`src/rtl/pixel_stream_formatter.sv`:
```
`default_nettype none
// ============================================================================
// Module  : pixel_stream_formatter
// Brief   : Thresholds 8-bit pixels into a ping-pong bit buffer and replays
//           each completed frame as a contiguous serial burst.
// Revision: 1.0 - initial release
// ============================================================================
module pixel_stream_formatter #(
  parameter int PIXEL_COUNT = 784,
  parameter int PIXEL_WIDTH = 8,
  parameter int THRESHOLD   = 128
) (
  input  logic                   clk,
  input  logic                   resetN,
  input  logic [PIXEL_WIDTH-1:0] pixelIn,
  input  logic                   pixelValid,
  input  logic                   pixelFirst,
  output logic                   pixelReady,
  input  logic                   readyForInputs,
  output logic                   inputsInbound,
  output logic                   pixelValue,
  output logic                   syncError,
  output logic [15:0]            framesSent
);

  localparam int IDX_W = 10;
  localparam logic [IDX_W-1:0] LAST_IDX = IDX_W'(PIXEL_COUNT - 1);
  localparam logic [IDX_W-1:0] END_IDX  = IDX_W'(PIXEL_COUNT);

  localparam logic [1:0] S_IDLE   = 2'd0;
  localparam logic [1:0] S_STREAM = 2'd1;
  localparam logic [1:0] S_GAP    = 2'd2;

  logic [PIXEL_COUNT-1:0] buf0_q, buf0_d;
  logic [PIXEL_COUNT-1:0] buf1_q, buf1_d;
  logic [1:0]             full_q, full_d;
  logic [1:0]             full_set, full_clr;
  logic                   fill_sel_q, fill_sel_d;
  logic                   drain_sel_q, drain_sel_d;
  logic [IDX_W-1:0]       fill_idx_q, fill_idx_d;
  logic [IDX_W-1:0]       drain_idx_q, drain_idx_d;
  logic [1:0]             state_q, state_d;
  logic                   inbound_q, inbound_d;
  logic                   value_q, value_d;
  logic                   sync_error_q, sync_error_d;
  logic [15:0]            frames_sent_q, frames_sent_d;

  logic                   pixel_ready;
  logic                   accept;
  logic                   pixel_bit;
  logic [IDX_W-1:0]       wr_idx;
  logic [IDX_W-1:0]       rd_idx;
  logic                   rd_bit;

  assign pixel_ready = !full_q[fill_sel_q];
  assign accept      = pixelValid && pixel_ready;
  assign pixel_bit   = (pixelIn >= PIXEL_WIDTH'(THRESHOLD));

  // A pixelFirst always restarts the frame at index 0, discarding any partial.
  always_comb begin
    wr_idx       = pixelFirst ? '0 : fill_idx_q;
    buf0_d       = buf0_q;
    buf1_d       = buf1_q;
    fill_idx_d   = fill_idx_q;
    fill_sel_d   = fill_sel_q;
    full_set     = 2'b00;
    sync_error_d = 1'b0;
    if (accept) begin
      if (fill_sel_q) buf1_d[wr_idx] = pixel_bit;
      else            buf0_d[wr_idx] = pixel_bit;
      sync_error_d = pixelFirst && (fill_idx_q != '0);
      if (wr_idx == LAST_IDX) begin
        full_set[fill_sel_q] = 1'b1;
        fill_sel_d           = !fill_sel_q;
        fill_idx_d           = '0;
      end else begin
        fill_idx_d = wr_idx + 1'b1;
      end
    end
  end

  // drain_idx reaches END_IDX once the last bit is on the wire; clamp the read.
  always_comb begin
    rd_idx = ((state_q == S_STREAM) && (drain_idx_q != END_IDX)) ? drain_idx_q : '0;
    rd_bit = drain_sel_q ? buf1_q[rd_idx] : buf0_q[rd_idx];
  end

  always_comb begin
    state_d       = state_q;
    drain_idx_d   = drain_idx_q;
    drain_sel_d   = drain_sel_q;
    inbound_d     = inbound_q;
    value_d       = value_q;
    frames_sent_d = frames_sent_q;
    full_clr      = 2'b00;
    case (state_q)
      S_IDLE: begin
        if (full_q[drain_sel_q] && readyForInputs) begin
          state_d     = S_STREAM;
          inbound_d   = 1'b1;
          value_d     = rd_bit;
          drain_idx_d = 10'd1;
        end
      end
      S_STREAM: begin
        if (drain_idx_q == END_IDX) begin
          state_d               = S_GAP;
          inbound_d             = 1'b0;
          value_d               = 1'b0;
          drain_idx_d           = '0;
          full_clr[drain_sel_q] = 1'b1;
          drain_sel_d           = !drain_sel_q;
          frames_sent_d         = frames_sent_q + 16'd1;
        end else begin
          value_d     = rd_bit;
          drain_idx_d = drain_idx_q + 1'b1;
        end
      end
      S_GAP:   state_d = S_IDLE;
      default: state_d = S_IDLE;
    endcase
  end

  assign full_d = (full_q & ~full_clr) | full_set;

  always_ff @(posedge clk or negedge resetN) begin
    if (!resetN) begin
      full_q        <= 2'b00;
      fill_sel_q    <= 1'b0;
      drain_sel_q   <= 1'b0;
      fill_idx_q    <= '0;
      drain_idx_q   <= '0;
      state_q       <= S_IDLE;
      inbound_q     <= 1'b0;
      value_q       <= 1'b0;
      sync_error_q  <= 1'b0;
      frames_sent_q <= 16'd0;
    end else begin
      full_q        <= full_d;
      fill_sel_q    <= fill_sel_d;
      drain_sel_q   <= drain_sel_d;
      fill_idx_q    <= fill_idx_d;
      drain_idx_q   <= drain_idx_d;
      state_q       <= state_d;
      inbound_q     <= inbound_d;
      value_q       <= value_d;
      sync_error_q  <= sync_error_d;
      frames_sent_q <= frames_sent_d;
    end
  end

  // Frame storage carries no reset; validity is tracked by full_q alone.
  always_ff @(posedge clk) begin
    buf0_q <= buf0_d;
    buf1_q <= buf1_d;
  end

  assign pixelReady    = pixel_ready;
  assign inputsInbound = inbound_q;
  assign pixelValue    = value_q;
  assign syncError     = sync_error_q;
  assign framesSent    = frames_sent_q;

endmodule
`default_nettype wire

```
`config.mk`:
```
export PLATFORM = asap7
export DESIGN_NAME = pixel_stream_formatter
export DESIGN_NICKNAME = d
export VERILOG_FILES = /design/src/rtl/pixel_stream_formatter.sv
export SDC_FILE = /design/constraint.sdc
export NUM_CORES = 2
export LEC_CHECK = 0
export ABC_AREA = 0
export BUFFER_PORTS_ARGS = -buffer_cell BUFx4_ASAP7_75t_R
export CAP_MARGIN = 25
export CORE_MARGIN = 1
export CORE_UTILIZATION = 40
export CORNER = BC
export CTS_CLUSTER_DIAMETER = 10
export DETAILED_ROUTE_END_ITERATION = 10
export GPL_TIMING_DRIVEN = 0
export PLACE_DENSITY = 0.69
export SETUP_SLACK_MARGIN = 10.0
export SLEW_MARGIN = 15
export SYNTH_ARGS = -nofsm -noshare
export SYNTH_HDL_FRONTEND = slang
export SYNTH_SLANG_ARGS = --single-unit
```
`constraint.sdc`:
```
# times in ps, capacitances in fF
create_clock -name clk -period 360 [get_ports clk]
set_input_delay 54 -clock clk [delete_from_list [all_inputs] [get_ports clk]]
set_output_delay 54 -clock clk [all_outputs]
set_load 10 [all_outputs]
```
==> results.toml <==
[logic_synthesis]
yosys_warnings = 1
syn_area_sq_um = 1296
synthAdderAreaFrac = 0
synth.avg_cell_area_sq_um = 0.1265
yosysUniqueCellTypes = 45
ys_async_sr_fraction = 0.02790
synth_xor_xnor_area_share = 0.001744
synth_comb_area_leader = "simple AND/OR/NAND/NOR gates"
yosys.area_share.simple = 0.2883
synth_compound_area_frac = 0.2687
synth_seq_cells = 1613
yosysSeqAreaShare = 0.3659
netlist_instances = 10250
synth_flop_cell = "DFFHQNx1"

[route]
wl_m2_um = 16330
wl_m4_um = 15870
drtAntennaViolNets = 0
route.detailed.drc = 0
via_per_inst = 11.06
drtIter0Drc = 4235
wl_m3_um = 27490
vias = 124400
firstDrtPassIters = 6
routed_wl_um = 68730
wl_per_cell_um = 6.109

[run_status]
status = "complete, but fails checks"
failed_checks = "negative setup slack"

[power_and_ir_drop]
ir_drop_mv = 9.160
power_density_nw_per_um2 = 17800
power_leakage_nw = 1012
power_w = 0.02515

[layout]
drive_gt1_frac = 0.3749
fill_cells = 15040
fin_area_sq_um = 1413
diodes = 0
nets = 10550
area_growth_pct = 9.004

[die]
die_w_um = 58.92
io_pins = 33
die_area_sq_um = 3472
die_y_um = 58.92
core_area_sq_um = 3224
row_count = 210
start_util = 0.4020

[placed_design]
gp_congestion = 0.8137
placed_cell_area_sq_um = 1319
dpl.hpwl_um = 47240
portBuffers = 24

[timing]
holdWs_ps = 24.08
slew_violations = 0
rsz0062_at_grt = "true"
setup_slack_ps = -58.67
skew_ps = 16.81
tightest_slew_ps = 208.0
hold_viol_final = 0
slew_headroom = 0.3499
setup_violations = 3
period_share = 1.163
max_freq_mhz = 2389
min_period_ps = 418.7

[grt]
m3_usage = 0.3934
grt_overflow_total = 0
grt_pass1_wl_um = 85420
grtUsageTotal = 0.2245
grt_max_degree = 46
grt_pass1_vias = 94580
busiest_layer = "M2"
m2_usage = 0.4043
gr-usage-m4 = 0.1804

[critical_path]
crit_path_end = "pixelValue"
cpPeakStageDelay_ps = 43
cp-startpoint = "state_q[0]"
path_class = "register to register"
cp.buffers_inverters = 5
crit_top_cell = "BUFx6f"
worstPathArrival_ps = 500
critPathLaunchType = "register"
r2r-end = "pixelValue"
end_kind = "register"
crit_cells = 15
rrSetupSlack_ps = -59
crit_chain = "BUFx6f, OR3x2, BUFx6f, BUFx4f, BUFx6f, BUFx6f, AO21x1, AO21x1, AO21x1, AOI21x1, AOI211x1, AOI211x1, OR4x1, AO32x1, AO22x1"
rr_worst_depth = 15
crit_family = "compound AO/OA/AOI/OAI gates"
required_ps = 441
cpMaxStageDelayCell = "DFFASRHQNx1"
worstReg2RegStart = "state_q[0]"
crit_fanout = 10

[clocking]
cts_buffers = 99
cts.clk_slew.worst_paths_ps = 15
cts_root_buf = "BUFx16f"
clock-sinks = 1613
cts_max_level = 3
cts_tree = "done"
clock_path_buffers = 3
clk-insertion-delay-late_ps = 97

[hold_path]
worstHoldPathType = "input pin to register"

[flow_run]
maxCapViolCount = 0
==> synthesized netlist by cell type, types with 3 or more instances <==
master	instances	area share
AND2x2	338	0.023
AO31x2	3	0.00054
NAND3x1	8	0.00099
AO221x1	148	0.017
AO33x2	29	0.0033
NAND2x1	252	0.017
AOI22x1	13	0.0015
BUFx4f	3	0.00027
AOI221x1	4	0.00063
AOI21x1	1602	0.14
AND5x1	4	0.00036
OR3x1	112	0.0076
AO22x1	9	0.00091
AOI211x1	69	0.0093
BUFx5	5	0.00045
AO21x1	631	0.043
DFFHQNx1	1568	0.35
XNOR2x2	13	0.0016
INVx1	103	0.0035
OAI21x1	62	0.0056
OAI22x1	11	0.0012
NOR2x1	42	0.0028
OR4x1	36	0.0028
OA33x2	23	0.0026
OA22x2	29	0.0033
OA221x2	7	0.0013
INVx3	3	0.00017
AND4x1	179	0.014
OR2x2	1570	0.11
AO211x2	9	0.0016
OA21x2	148	0.012
DFFASRHQNx1	45	0.013
OA31x2	10	0.0017
INVx2	3	0.00013
OA211x2	187	0.017
BUFx2	1165	0.066
BUFx3	76	0.0051
AND3x1	1680	0.11
AO32x1	36	0.0032
==> worst register-to-register path: stages (launching register included) <==
cell	delay [ps]
DFFASRHQNx1	43
BUFx6f	19
OR3x2	31
BUFx6f	19
BUFx4f	35
BUFx6f	29
BUFx6f	61
AO21x1	27
AO21x1	15
AO21x1	16
AOI21x1	12
AOI211x1	21
AOI211x1	17
OR4x1	23
AO32x1	22
AO22x1	16
==> flip-flops by register name, summed over array words and instances, names as in the netlist <==
| signal | cells |
|---|---|
| fill_idx_q | 10 |
| buf1_q | 784 |
| syncError | 1 |
| framesSent | 16 |
| full_q | 2 |
| inputsInbound | 1 |
| drain_sel_q | 1 |
| fill_sel_q | 1 |
| drain_idx_q | 10 |
| pixelValue | 1 |
| state_q | 2 |
| buf0_q | 784 |
==> how the worst min path moves through the flow <==
stage	startpoint	endpoint	slack, ps	cells past startpoint
after CTS	resetN	framesSent[1]	8	4
after floorplan	buf0_q[783]	buf0_q[783]	35	1
final	readyForInputs	inputsInbound	24	5
after detailed placement	framesSent[15]	framesSent[15]	43	2
after global routing	resetN	framesSent[3]	21	4
after global placement	fill_sel_q	fill_sel_q	42	1
==> kinds of logic after synthesis <==
family	count (synthesis)
xor+xnor	14
simple gates	4225
other cells	1
compound gates	3032
buf+inv	1360
flops	1613
==> layout make-up <==
| class | count | area (sq um) | area share |
|---|---|---|---|
| multi-input cells | 7271 | 725.6 | 0.5136 |
| flip-flops and latches | 1613 | 474.3 | 0.3357 |
| plain buffers | 1250 | 111.0 | 0.07854 |
| clock buffers | 135 | 49.76 | 0.03522 |
| well taps | 632 | 18.43 | 0.01304 |
| repair buffers | 146 | 15.12 | 0.01070 |
| clock inverters | 49 | 11.65 | 0.008245 |
| inverters | 109 | 5.016 | 0.003550 |
| tie cells | 45 | 1.968 | 0.001393 |
| repair inverters | 1 | 0.05832 | 0.00004128 |
==> per-layer routing <==
layer / vias up / share of wire
M1: 36160 / -
M2: 64820 / 0.24
M3: 17470 / 0.40
M4: 4808 / 0.23
M5: 1026 / 0.11
M6: 132 / 0.017
M7: - / 0.0056
==> where the power goes <==
part / internal (W) / switching [W] / leakage [nW]
Clock: 0.00430 / 0.00303 / 56.9
Sequential: 0.00673 / 0.0000431 / 201
Combinational: 0.00384 / 0.00720 / 754
Total: 0.0149 / 0.0103 / 1010
==> per-stage QoR <==
stage	TNS (ps)	utilization	cells	worst slack [ps]
floorplan	0	-	10290	10.25
global placement	-261.3	0.4091	10950	-131.7
detailed placement	-280.8	0.4091	10950	-133.6
CTS	-32.52	0.4358	11220	-32.52
global route	-50.68	0.4382	11250	-48.99
finish	-62.76	0.4382	11250	-58.67
==> placed cells by master, fill, tap and decap left out, types with 36 or more instances in the layout <==
cell type	netlist	layout
INVx1	103	102
DFFASRHQNx1	45	45
OR2x2	1570	1570
DFFHQNx1	1568	1568
AOI21x1	1602	1602
OA21x2	148	148
OAI21x1	62	62
NAND2x1	252	248
BUFx4f	3	68
BUFx12f	0	61
OA211x2	187	187
TIEHIx1	1	45
AO32x1	36	36
BUFx24	0	100
AO221x1	148	145
AND3x1	1680	1674
NOR2x1	42	40
AOI211x1	69	69
AO21x1	631	631
BUFx3	76	239
BUFx2	1165	939
OR3x1	112	105
BUFx6f	0	72
AND4x1	179	178
AND2x2	338	331
==> repair_timing <==
item                                    in CTS  in global routing
resized for setup                          572                 94
hold buffers                                 6                  0
endpoints found under the setup margin       7                  4
gates cloned                                 8                  2
pin swaps                                   46                 34
setup buffers                               75                 32
hold endpoints to repair                    48                  0
(Power assumes the default switching activity.)
